<file path="src/rtl/operand_store.sv">
// operand_store: write-back stage of the Z80 core.
// Commits one execute-stage result to an 8-bit register, a 16-bit register pair,
// a memory byte or a little-endian memory word, then optionally commits flags.
// Optional build macro OS_FLAG_MASK_EN adds fsm_os_flag_mask: only the masked
// flag bits are replaced on a flag commit (INC keeps C, for example).
module operand_store #(
  parameter int ADDR_W    = 16,
  parameter int REG_SEL_W = 4
) (
  input  logic                 clk,
  input  logic                 reset,
  input  logic                 fsm_os_en,
  input  logic [1:0]           fsm_os_dest,
  input  logic [REG_SEL_W-1:0] fsm_os_reg_sel,
  input  logic [ADDR_W-1:0]    fsm_os_addr,
  input  logic                 fsm_os_flag_we,
`ifdef OS_FLAG_MASK_EN
  input  logic [7:0]           fsm_os_flag_mask,
`endif
  input  logic [7:0]           ie_os_result,
  input  logic [7:0]           ie_os_result_high,
  input  logic [7:0]           ie_os_flag_reg,
  input  logic                 mem_wait,
  output logic                 os_rf_we,
  output logic                 os_rf_we_high,
  output logic [REG_SEL_W-1:0] os_rf_sel,
  output logic [7:0]           os_rf_data,
  output logic [7:0]           os_rf_data_high,
  output logic                 mem_wr,
  output logic [ADDR_W-1:0]    mem_addr,
  output logic [7:0]           mem_wdata,
  output logic [7:0]           os_flag_reg,
  output logic                 os_fsm_done,
  output logic                 os_fsm_busy
);

  typedef enum logic [2:0] {
    IDLE   = 3'd0,
    REG_WR = 3'd1,
    MEM_LO = 3'd2,
    MEM_HI = 3'd3,
    DONE   = 3'd4
  } state_t;

  localparam logic [1:0] DEST_REG16 = 2'd1;
  localparam logic [1:0] DEST_MEMW  = 2'd3;

  state_t                 state_q, state_d;
  logic [1:0]             dest_q;
  logic [REG_SEL_W-1:0]   sel_q;
  logic [ADDR_W-1:0]      addr_q;
  logic                   flag_we_q;
  logic [7:0]             lo_q, hi_q, flags_in_q;
  logic [7:0]             flag_q, flag_d;
  logic                   start;

  // A command is only accepted while idle; pulses during a command are dropped.
  assign start = (state_q == IDLE) && fsm_os_en;

`ifdef OS_FLAG_MASK_EN
  logic [7:0] mask_q;

  // Mask is part of the command and captured with it.
  always_ff @(posedge clk or posedge reset) begin
    if (reset)      mask_q <= '0;
    else if (start) mask_q <= fsm_os_flag_mask;
  end

  assign flag_d = (flag_q & ~mask_q) | (flags_in_q & mask_q);
`else
  assign flag_d = flags_in_q;
`endif

  // Control state register.
  always_ff @(posedge clk or posedge reset) begin
    if (reset) state_q <= IDLE;
    else        state_q <= state_d;
  end

  // Next-state: memory states hold until an edge sees mem_wait low.
  always_comb begin
    state_d = state_q;
    case (state_q)
      IDLE:    if (fsm_os_en) state_d = fsm_os_dest[1] ? MEM_LO : REG_WR;
      REG_WR:  state_d = DONE;
      MEM_LO:  if (!mem_wait) state_d = (dest_q == DEST_MEMW) ? MEM_HI : DONE;
      MEM_HI:  if (!mem_wait) state_d = DONE;
      DONE:    state_d = IDLE;
      default: state_d = IDLE;
    endcase
  end

  // Command capture; inputs are ignored until the next accepted command.
  always_ff @(posedge clk or posedge reset) begin
    if (reset) begin
      dest_q     <= '0;
      sel_q      <= '0;
      addr_q     <= '0;
      flag_we_q  <= 1'b0;
      lo_q       <= '0;
      hi_q       <= '0;
      flags_in_q <= '0;
    end else if (start) begin
      dest_q     <= fsm_os_dest;
      sel_q      <= fsm_os_reg_sel;
      addr_q     <= fsm_os_addr;
      flag_we_q  <= fsm_os_flag_we;
      lo_q       <= ie_os_result;
      hi_q       <= ie_os_result_high;
      flags_in_q <= ie_os_flag_reg;
    end
  end

  // Flags commit on the edge leaving DONE, i.e. after the data write is over.
  always_ff @(posedge clk or posedge reset) begin
    if (reset)                               flag_q <= '0;
    else if (state_q == DONE && flag_we_q)   flag_q <= flag_d;
  end

  // Outputs decode from state; data/address follow the captured command so
  // they read zero after reset and hold their last values while idle.
  always_comb begin
    os_rf_we        = (state_q == REG_WR);
    os_rf_we_high   = (state_q == REG_WR) && (dest_q == DEST_REG16);
    os_rf_sel       = sel_q;
    os_rf_data      = lo_q;
    os_rf_data_high = hi_q;
    mem_wr          = (state_q == MEM_LO) || (state_q == MEM_HI);
    mem_addr        = (state_q == MEM_HI) ? addr_q + ADDR_W'(1) : addr_q;
    mem_wdata       = (state_q == MEM_HI) ? hi_q : lo_q;
    os_flag_reg     = flag_q;
    os_fsm_done     = (state_q == DONE);
    os_fsm_busy     = (state_q != IDLE);
  end

endmodule

</file>
<file path="config.mk">
export PLATFORM = ihp-sg13g2
export DESIGN_NAME = operand_store
export DESIGN_NICKNAME = d
export VERILOG_FILES = /design/src/rtl/operand_store.sv
export SDC_FILE = /design/constraint.sdc
export NUM_CORES = 1
export LEC_CHECK = 0
export BUFFER_PORTS_ARGS = -buffer_cell sg13g2_buf_2
export CORE_MARGIN = 20
export CORE_UTILIZATION = 45
export CTS_BUF_LIST = sg13g2_buf_16
export DETAILED_ROUTE_END_ITERATION = 10
export PLACE_DENSITY = 0.76
export SYNTH_ARGS = -nofsm -noshare
export SYNTH_HDL_FRONTEND = slang
export SYNTH_SLANG_ARGS = --single-unit
</file>
<file path="constraint.sdc">
create_clock -name clk -period 1.4 [get_ports clk]
set_input_delay 0.28 -clock clk [delete_from_list [all_inputs] [get_ports clk]]
set_output_delay 0.28 -clock clk [all_outputs]
set_load 0.01 [all_outputs]
</file>
# [After elaboration in Yosys (flattened, before gate mapping)]
# Index checks and enable logic that the tools add are counted.
[word_totals] input_bits=51 output_inout_bits=57 elab_cells=34 reg_bits=58
[classes] eq_ne=9 add_sub_neg=1 n_reduce_logical=7 mux=8
[op_table] cell="$add A16 B1 Y16 const B" n=1
[op_table] cell="$mux W16" n=1
[op_table] cell="$mux W3" n=4
[op_table] cell="$pmux W3 S4" n=1
[op_table] cell="$mux W8" n=1
[op_table] cell="$eq A3 B2 Y1 const B" n=2
[op_table] cell="$ne A2 B2 Y1 const B" n=3
[op_table] cell="$eq A3 B1 Y1 const B" n=1
[op_table] cell="$eq A3 B3 Y1 const B" n=1
[op_table] cell="$logic_and A1 B1 Y1" n=3
[op_table] cell="$logic_not A3 Y1" n=1
[op_table] cell="$reduce_and A3 Y1" n=1
[op_table] cell="$reduce_bool A3 Y1" n=1
[op_table] cell="$eq A2 B1 Y1 const B" n=1
[op_table] cell="$eq A2 B2 Y1 const B" n=1
[op_table] cell="$mux W2" n=1
[op_table] cell="$logic_or A1 B1 Y1" n=1

# [Depth between registers and ports, before layout]
# Gate-level depths: netlist of the first run.
[depth] word_depth=4 depth_mapped=6 mapped_depth_nobuf=4

# [Least setup slack after synthesis of the first run]
# No wires, ideal clock.
[synth_timing] path_kind="register to output" start="reg state_q[0]" end="out mem_addr[11]" required_ns=1.120 path_slack_ns=0.053 path_stages_with_launch=6 path_buffers=1 t_arrival_ns=1.067 cell_sequence="dfrbpq_1 -> buf_8 -> nand4_1 -> nor4_2 -> nand4_1 -> xnor2_1"
[synth_between] elab_chain_len=2
[synth_lines] element="from (decl)" line_no="48" rtl="state_t state_q, state_d;"
[synth_lines] element="from (signal assigned)" line_no="77" rtl="else state_q <= state_d;"
[synth_lines] element="$eq A3 B2 Y1" line_no="129" rtl="mem_addr = (state_q == MEM_HI) ? addr_q + ADDR_W'(1) : addr_q;"
[synth_lines] element="$mux W16" line_no="129"
[synth_lines] element="to (decl)" line_no="30" rtl="output logic [ADDR_W-1:0] mem_addr,"
# Every way passes these cells.

# [Worst setup path after layout of the first run]
[layout_timing] start="reg addr_q[0]" end="out mem_addr[11]"
[layout_between] elab_chain_len=2
[layout_lines] element="from (decl)" line_no="51" rtl="logic [ADDR_W-1:0] addr_q;"
[layout_lines] element="from (signal assigned)" line_no="106" rtl="addr_q <= fsm_os_addr;"
[layout_lines] element="$add A16 B1 Y16" line_no="129"
[layout_lines] element="$mux W16" line_no="129"
# Every way passes these cells.

==> out/metrics.csv, run 1 <==
metric,value,unit
die_y,142.3,microns
diodes,0,
crit_path_max_incr_delay,0.18,ns
p_leak,262.6,nW
cpMaxStageDelayCell,dfrbpq_2,
clock_path_buffers,2,
path_buf_inv,2,
nNetsFinal,398,
finalHoldViolCount,0,
rows,26,
grt_pass1_vias,2090,
netlist_instances,193,
synth-seq-area-share,60.32,%
path_max_fanout,8,
synth_area,0.004710,sq mm
cap_violations,0,
cts_num_sinks,58,
fin_ws,-0.08924,ns
path_delay_family,simple AND/OR/NAND/NOR gates,
finalWirelength,9.982,mm
top_register,addr_q,
fp.dieW,142.3,microns
hold_class,input port to flop,
htreeDepth,4,
num_vias,1927,
clk_latency,0.21,ns
synth_top_cell_area_share,60.32,%
rsz0062_at_grt,true,
syn_nets,244,
post-place-ws,-0.002497,ns
io_pins,108,
grt_pass1_wl,14.94,mm
clock.fmax,671.5,MHz
dp_cells,322,
crit_chain,"nand4_1, nor4_2, buf_4, nand4_1, xnor2_1, buf_2",
nWellTaps,0,
initial_utilization,47.10,%
setup_viol,14,
wl_per_cell,28.44,microns
period_share,106.4,%
end_kind,output port,
powerDensity,1232,mW/mm^2
hpwl,7.932,mm
cts_buffers,17,
cts_tree,built,
critical_path_class,flop to output port,
grt_usage,6.992,%
drc_errors,0,
violations,"fanout limit, setup timing",
largest_reg_flops,16,
hold_buffers,0,
clock_skew,0.007024,ns
fp.dieArea,0.02025,sq mm
coreArea,0.01000,sq mm
antenna_found_initial,0,
grt_max_degree,17,
yosysUniqueCellTypes,23,
worstMarginPinSlew,0.2391,ns
instances_no_fill,351,
drv_slew,0,
drv_fanout,1,
crit_top_cell,nand4_1,
synth_warnings,1,
fin_total_pwr,8.312,mW
drt-initial-drc-count,69,
cp-start-kind,flop,
synth_top_area_cell,dfrbpq_1,
root_buffer,buf_16,
drive_gt1_share,41.88,%
synthToLayoutAreaGrowth,43.30,%
cp.arrival,1.21,ns
ys_top_cells_by_area,"dfrbpq_1 60%, mux2_1 24%, xnor2_1 4.0%",
cp_data_required_time,1.12,ns
slew-limit-headroom,90.46,%
fin_crit,1.489,ns
viasPerCell,5.490,
yosys_register_bits,58,
place.gp.congestion,0.5747,
portBuffers,107,
clk_pin_slew_worst_paths,0.02,ns
ir_drop,14.31,mV
drt-pass1-iter-count,4,
fin_tns_setup,-0.4940,ns
final_antenna_net_count,0,
grt.overflow.total,0,
status,"complete, but fails checks",
avgSynthCellArea,24.41,sq um
==> cells in the final DEF, fill, tap and decap left out, types with 4 or more instances in the layout <==
master    count
buf_2       117
mux2_1       62
dfrbpq_1     55
buf_1        21
buf_16       17
xnor2_1      13
nand2_1      11
inv_1         8
nand3_1       6
nor2_1        4
nand4_1       4
==> worst register-to-register path, stage by stage, from the launching register on <==
cell and delay (ns):
dfrbpq_1 0.17, buf_1 0.13, nor3_1 0.20, nand2_1 0.11, buf_4 0.12, buf_2 0.15
mux2_1 0.16
==> layout make-up <==
cell class | instances | area [sq um]
sequential | 58 | 2847
inverter | 4 | 25.40
clock buffer | 17 | 771.1
clock inverter | 6 | 32.66
multi-input combinational | 124 | 1793
timing repair buffer | 142 | 1281
fill | 471 | 3251
==> repair_timing <==
item	CTS	global route
pin swaps	6	3
cloned	0	0
setup buffers	3	3
setup endpoints to repair	18	21
resized for setup	5	6
endpoints found under the hold margin	0	0
==> where the power goes <==
| part | switching [mW] | internal, mW |
|---|---|---|
| logic | 0.900 | 1.27 |
| registers | 0.374 | 3.38 |
| clock network | 0.622 | 1.76 |
==> cell families after synthesis <==
| logic type | after synthesis | synth area share [%] |
|---|---|---|
| xor gates and xnor gates | 16 | 4.931 |
| buffers and inverters | 11 | 1.926 |
| AOI/OAI and AO/OA | 5 | 0.9630 |
| and+or+nand+nor | 41 | 7.974 |
| muxes | 62 | 23.88 |
| DFF | 58 | 60.32 |
==> per-stage QoR <==
stage	hold WS (ns)	cell area, sq um	utilization [%]
2_1_floorplan	0.2689	4712	-
3_3_place_gp	0.2889	5862	58.62
3_5_place_dp	0.2980	5862	58.62
4_1_cts	0.2472	6713	67.13
5_1_grt	0.2503	6750	67.49
6_report	0.2644	6750	67.49
==> routing by layer <==
layer / GRT usage (%) / wire length, microns
Metal5: 0 / 0
Metal4: 0 / 52
Metal2: 17.54 / 5377
Metal3: 11.18 / 4552
==> Yosys cell counts <==
master and n:
nand3_1 6, buf_8 1, nand2_1 12, mux2_1 62, nor3_1 3, a21oi_1 3, dfrbpq_1 58, nor2b_1 1
and4_1 1, nor2_1 5, nor4_2 1, nand2b_1 2, nand3b_1 1, nand4_1 4, and3_1 1, and2_1 3
buf_2 1, inv_1 4, buf_1 5, xor2_1 3, xnor2_1 13, o21ai_1 2, nor4_1 1
==> final timing paths <==
check,from,to,slack (ns),cells past startpoint
min reg2reg,dest_q[1],dest_q[1],0.30,2
max reg2reg,state_q[1],os_rf_data_high[1],0.24,6
min in group asynchronous,reset,dest_q[1],0.34,2
max,addr_q[0],mem_addr[11],-0.09,6
max in group asynchronous,reset,os_flag_reg[5],0.63,4
min,ie_os_result[2],os_rf_data[2],0.26,2
Note: power is estimated with default switching activity, not from simulation.
==> run 2, diff against run 1 <==
--- a/config.mk
+++ b/config.mk
@@ -10,7 +10,9 @@
 export CORE_UTILIZATION = 45
 export CTS_BUF_LIST = sg13g2_buf_16
 export DETAILED_ROUTE_END_ITERATION = 10
+export GPL_TIMING_DRIVEN = 0
 export PLACE_DENSITY = 0.76
+export SLEW_MARGIN = 0
 export SYNTH_ARGS = -nofsm -noshare
 export SYNTH_HDL_FRONTEND = slang
 export SYNTH_SLANG_ARGS = --single-unit
==> run 2 against run 1 <==
The run still ends with fanout limit, setup timing unresolved. Critical path depth grew 2. Clock power about the same. Global-route usage is 0.096 points higher. Fmax down 8.7%. Hold slack is essentially flat. Non-clock buffer count is the same. Core utilization up 0.18 points. Sequential cell count stayed put. Via count fell by 2.4%. Clock-buffer cell count unchanged.
==> out/metrics.csv, run 2 (synthesized netlist as in run 1, its figures left out) <==
metric,value,unit,change
clock_path_buffers,2,,unchanged
fp.dieArea,0.02025,sq mm,unchanged
powerDensity,1229,mW/mm^2,-0.24%
r2r_cells,8,,+2
grt_pass1_wl,15.01,mm,+0.48%
hpwl,8.117,mm,+2.3%
worstMarginPinSlew,0.3507,ns,+0.1116 ns
nWellTaps,0,,unchanged
clock_skew,0.003655,ns,-0.003369 ns
place.gp.congestion,0.5692,,-0.96%
synthToLayoutAreaGrowth,43.68,%,
p_leak,266.7,nW,+1.5%
hold_buffers,0,,unchanged
end_kind,output port,,
finalHoldViolCount,0,,unchanged
critical_path_class,flop to output port,,
fin_crit,1.631,ns,+0.1413 ns
mostFrequentLayoutCell,buf_2,,
rsz0062_at_grt,true,,
fp.dieW,142.3,microns,unchanged
holdWs,0.2648,ns,+0.0004720 ns
wl_metal3,4.700,mm,+3.3%
drt-initial-drc-count,66,,-4.3%
clk_pin_slew_worst_paths,0.02,ns,about the same
cp.arrival,1.35,ns,+0.14 ns
slew-limit-headroom,86.01,%,-4.5 points
htreeDepth,4,,unchanged
cts_num_sinks,58,,unchanged
route.metal4.wl,75,microns,+44%
drc_errors,0,,unchanged
setup_viol,10,,-4
r2r_end,os_rf_data_high[3],,
highest_layer,Metal4,,
path_max_fanout,7,,-1
io_pins,108,,unchanged
diodes,0,,unchanged
period_share,116.5,%,+10 points
die_y,142.3,microns,unchanged
fin_tns_setup,-1.722,ns,-1.228 ns
wl_per_cell,28.99,microns,+1.9%
ir_drop,15.84,mV,+11%
initial_utilization,47.10,%,unchanged
fin_ws,-0.2305,ns,-0.1413 ns
grt_max_degree,17,,unchanged
rows,26,,unchanged
cap_violations,0,,unchanged
grt_usage,7.089,%,+0.096 points
coreArea,0.01000,sq mm,unchanged
root_buffer,buf_16,,
hold_depth,2,,unchanged
antenna_found_initial,0,,unchanged
portBuffers,107,,unchanged
status,"complete, but fails checks",,
fillers,454,,-3.6%
whs_endpoint,addr_q[3],,
r2r_start,state_q[0],,
hp-start,fsm_os_addr[3],,
fin_total_pwr,8.315,mW,about the same
drt-pass1-iter-count,4,,unchanged
num_vias,1880,,-2.4%
multiInputGateArea,0.001807,sq mm,+0.81%
drv_fanout,1,,unchanged
cp-start-kind,flop,,
top_register,addr_q,,
grt_pass1_vias,2091,,+0.048%
drv_slew,0,,unchanged
final_antenna_net_count,0,,unchanged
cts_tree,built,,
r2r_setup_slack,0.10,ns,-0.14 ns
nNetsFinal,398,,unchanged
wl_metal2,5.401,mm,+0.45%
cp_data_required_time,1.12,ns,about the same
clock.fmax,613.3,MHz,-8.7%
seqCellArea,0.002852,sq mm,+0.19%
violations,"fanout limit, setup timing",,
post-place-ws,-0.3524,ns,-0.3499 ns
largest_reg_flops,16,,unchanged
viasPerCell,5.356,,-2.4%
final_cell_mix,"115 x buf_2, 62 x mux2_1, 52 x dfrbpq_1",,
clk_latency,0.21,ns,about the same
grt.overflow.total,0,,unchanged
cts_buffers,17,,unchanged
drive_gt1_share,42.74,%,+0.85 points
finalWirelength,10.18,mm,+1.9%
hold_class,input port to flop,,
run 2: cell type report:
type,instances,share of cell area [%]
Timing Repair Buffer,136,17.99
Inverter,4,0.3753
Clock inverter,6,0.4826
Multi-Input combinational cell,124,26.70
Sequential cell,58,42.14
Buffer,6,0.9115
Clock buffer,17,11.39
run 2: timing repair:
action	4_1_cts	5_1_grt
pin swaps	6	8
setup buffers	9	5
resized for setup	17	9
endpoints found under the setup margin	47	46
run 2: metal layers:
metal	vias up	global-route usage, %
Metal5	-	0
Metal4	0	0.07018
Metal3	10	11.64
Metal2	835	17.31
Metal1	1035	-
run 2: where the power goes:
part	total [mW]	internal (mW)	switching [mW]
sequential	3.79	3.39	0.403
clock	2.37	1.76	0.612
combinational	2.15	1.27	0.876
run 2: worst max-delay path, cell delays in order (launching register included):
cell      delay (ns)
dfrbpq_2        0.19
buf_8           0.07
nand4_1         0.15
nor4_2          0.21
buf_2           0.16
buf_1           0.08
nand3_1         0.09
xnor2_1         0.11
buf_2           0.09
run 2: how the worst max path moves through the flow:
stage                     from           end  slack (ns)  depth (start not counted)
floorplan           state_q[0]  mem_addr[11]        0.05                          5
global placement    state_q[1]  mem_addr[11]       -0.15                          5
detailed placement  state_q[0]  mem_addr[11]       -0.35                          8
CTS                 state_q[0]  mem_addr[11]       -0.25                          8
global route        state_q[0]  mem_addr[11]       -0.33                          7
finish              state_q[0]   mem_addr[9]       -0.23                          8
run 2: through the flow:
stage | instance area [sq um] | instances | utilization (%)
floorplan | 4712 | 193 | -
global placement | 5683 | 300 | 56.82
detailed placement | 5813 | 318 | 58.13
CTS | 6768 | 350 | 67.67
global route | 6768 | 351 | 67.67
finish | 6768 | 351 | 67.67
==> run 3, diff against run 2 <==
==> constraint.sdc (replaced) <==
create_clock -name clk -period 1.4 [get_ports clk]
set_input_delay 0.42 -clock clk [delete_from_list [all_inputs] [get_ports clk]]
set_output_delay 0.42 -clock clk [all_outputs]
set_load 0.01 [all_outputs]
==> run 3 against run 2 <==
The run still ends with fanout limit, setup timing unresolved. Sequential cell count unchanged. Via count up 1.8%. Global-route usage up 0.24 points. Worst setup slack worse by 0.14 ns. Critical path depth down 1. First-iteration DRC count down 17%. Power up 1.2%. Core utilization up 0.94 points. Non-clock buffer count up 4. Routed wire length up 2.9%. Cell area up 1.4%. Clock skew up 0.0033 ns.
==> out/metrics.csv, run 3 (synthesized netlist as in run 1, its figures left out) <==
metric,value,unit,change
status,"complete, but fails checks",,
violations,"fanout limit, setup timing",,
fin_tns_setup,-5.318,ns,-3.595 ns
final_antenna_net_count,0,,unchanged
finalWirelength,10.47,mm,+2.9%
drt-pass1-iter-count,4,,unchanged
drc_errors,0,,unchanged
drv_fanout,1,,unchanged
combPwrFrac,26.3,%,+0.5 points
cp_data_required_time,0.98,ns,-0.14 ns
fin_ws,-0.3716,ns,-0.1411 ns
cpMaxStageDelayCell,dfrbpq_2,,
clk_pin_slew_worst_paths,0.02,ns,about the same
clk_latency,0.21,ns,about the same
cts_tree,built,,
p_leak,259.0,nW,-2.9%
hold_buffers,0,,unchanged
cap_violations,0,,unchanged
clock_path_buffers,2,,unchanged
grt.overflow.total,0,,unchanged
cts_buffers,17,,unchanged
worstMarginPinSlew,0.3140,ns,-0.03674 ns
drv_slew,0,,unchanged
slew-limit-headroom,87.48,%,+1.5 points
io_pins,108,,unchanged
viasPerCell,5.270,,-1.6%
end_kind,output port,,
nNetsFinal,402,,+1.0%
finalHoldViolCount,0,,unchanged
r2r_setup_slack,-0.04,ns,-0.14 ns
num_vias,1913,,+1.8%
grt_pass1_vias,2167,,+3.6%
coreArea,0.01000,sq mm,unchanged
seqPwrFrac,44.8,%,-0.8 points
grt_usage,7.332,%,+0.24 points
holdWs,0.2973,ns,+0.03251 ns
rows,26,,unchanged
hp-start,dest_q[1],,
diodes,0,,unchanged
wl_metal3,4.364,mm,-7.1%
clock_skew,0.006950,ns,+0.003294 ns
wl_metal2,6.011,mm,+11%
route.metal4.wl,97,microns,+29%
hold_depth,2,,unchanged
crit_chain,"buf_8, nand4_1, nor4_2, buf_2, nand4_1, xnor2_1, buf_2",,
hpwl,8.150,mm,+0.40%
rsz0062_at_grt,true,,
nWellTaps,0,,unchanged
internal_power,6.474,mW,+0.79%
cp-start-kind,flop,,
root_buffer,buf_16,,
mostFrequentLayoutCell,buf_2,,
powerDensity,1226,mW/mm^2,-0.18%
drive_gt1_share,41.05,%,-1.7 points
p_sw_share,23.07,%,+0.33 points
period_share,126.5,%,+10 points
final_cell_mix,"116 x buf_2, 62 x mux2_1, 55 x dfrbpq_1",,
top_register,addr_q,,
synthToLayoutAreaGrowth,45.69,%,
whs_endpoint,dest_q[1],,
largest_reg_flops,16,,unchanged
p_switching,1.942,mW,+2.7%
r2r_cells,8,,unchanged
final_area,0.006862,sq mm,+1.4%
fin_crit,1.772,ns,+0.1411 ns
cp.arrival,1.35,ns,about the same
drt-initial-drc-count,55,,-17%
r2r_start,state_q[1],,
fp.dieArea,0.02025,sq mm,unchanged
wl_per_cell,28.85,microns,-0.48%
place.gp.congestion,0.5386,,-5.4%
grt_pass1_wl,15.42,mm,+2.7%
hold_class,flop to flop,,
path_max_fanout,7,,unchanged
initial_utilization,47.10,%,unchanged
fin_total_pwr,8.416,mW,+1.2%
crit_path_max_incr_delay,0.19,ns,-0.02 ns
post-place-ws,-0.4437,ns,-0.09131 ns
grt_max_degree,17,,unchanged
clock.fmax,564.5,MHz,-8.0%
antenna_found_initial,0,,unchanged
r2r_end,os_rf_data_high[1],,
fp.dieW,142.3,microns,unchanged
cts_num_sinks,58,,unchanged
die_y,142.3,microns,unchanged
dpl-instance-area,0.005817,sq mm,about the same
setup_viol,47,,+37
clkPwrFrac,28.9,%,+0.4 points
htreeDepth,4,,unchanged
critical_path_class,flop to output port,,
ir_drop,9.099,mV,-43%
portBuffers,107,,unchanged
run 3: changes by cell type in the layout (fill, tap and decap cells not counted), moves of 2 or more:
cell,delta
inv_1,+8
dfrbpq_2,-3
dfrbpq_1,+3
buf_1,+2
run 3: worst max-delay path by stage:
| stage | cells after the start | start | end | slack, ns |
|---|---|---|---|---|
| after floorplan | 5 | state_q[0] | mem_addr[11] | -0.04 |
| after global placement | 6 | state_q[0] | mem_addr[11] | -0.28 |
| after detailed placement | 8 | state_q[0] | mem_addr[11] | -0.44 |
| after CTS | 8 | state_q[0] | mem_addr[11] | -0.45 |
| after global routing | 7 | state_q[0] | mem_addr[11] | -0.46 |
| final | 7 | state_q[0] | mem_addr[11] | -0.37 |
run 3: worst max-delay path: cells and delay by family, from the launching register on:
family	cells	cell delay, ns
xor+xnor	1	0.13
buf+inv	3	0.33
flops	1	0.19
simple gates	3	0.49
run 3: stage by stage:
step | utilization (%) | instances
after floorplan | - | 193
after global placement | 56.86 | 300
after detailed placement | 58.16 | 318
after CTS | 68.96 | 364
after global routing | 68.61 | 363
final | 68.61 | 363
run 3: area by class of cell:
cell class / instances / area [sq um]
Timing Repair Buffer: 140 / 1265
Buffer: 6 / 61.69
Sequential cell: 58 / 2847
Clock inverter: 14 / 76.20
Inverter: 4 / 36.29
Multi-Input combinational cell: 124 / 1805
Fill cell: 462 / 3139
Clock buffer: 17 / 771.1
run 3: what timing repair did:
| action | in CTS | in global routing |
|---|---|---|
| resized for setup | 22 | 4 |
| setup endpoints to repair | 48 | 49 |
| setup buffers | 16 | 1 |
| pin swaps | 6 | 6 |
run 3: power groups by stage:
stage | clock [mW] | sequential, mW | combinational (mW)
after floorplan | 0 | 3.78 | 1.16
after global placement | 0 | 3.78 | 2.05
after detailed placement | 0 | 3.80 | 2.12
after CTS | 2.45 | 3.78 | 2.29
after global routing | 2.52 | 3.85 | 2.41
final | 2.43 | 3.77 | 2.21
run 3: metal layers:
layer	vias up	global-route usage [%]	share of wire, %
Metal3	17	11.31	42
Metal2	842	18.85	57
Metal1	1054	-	-
Metal4	0	0.09357	0.93
Metal5	-	0	0
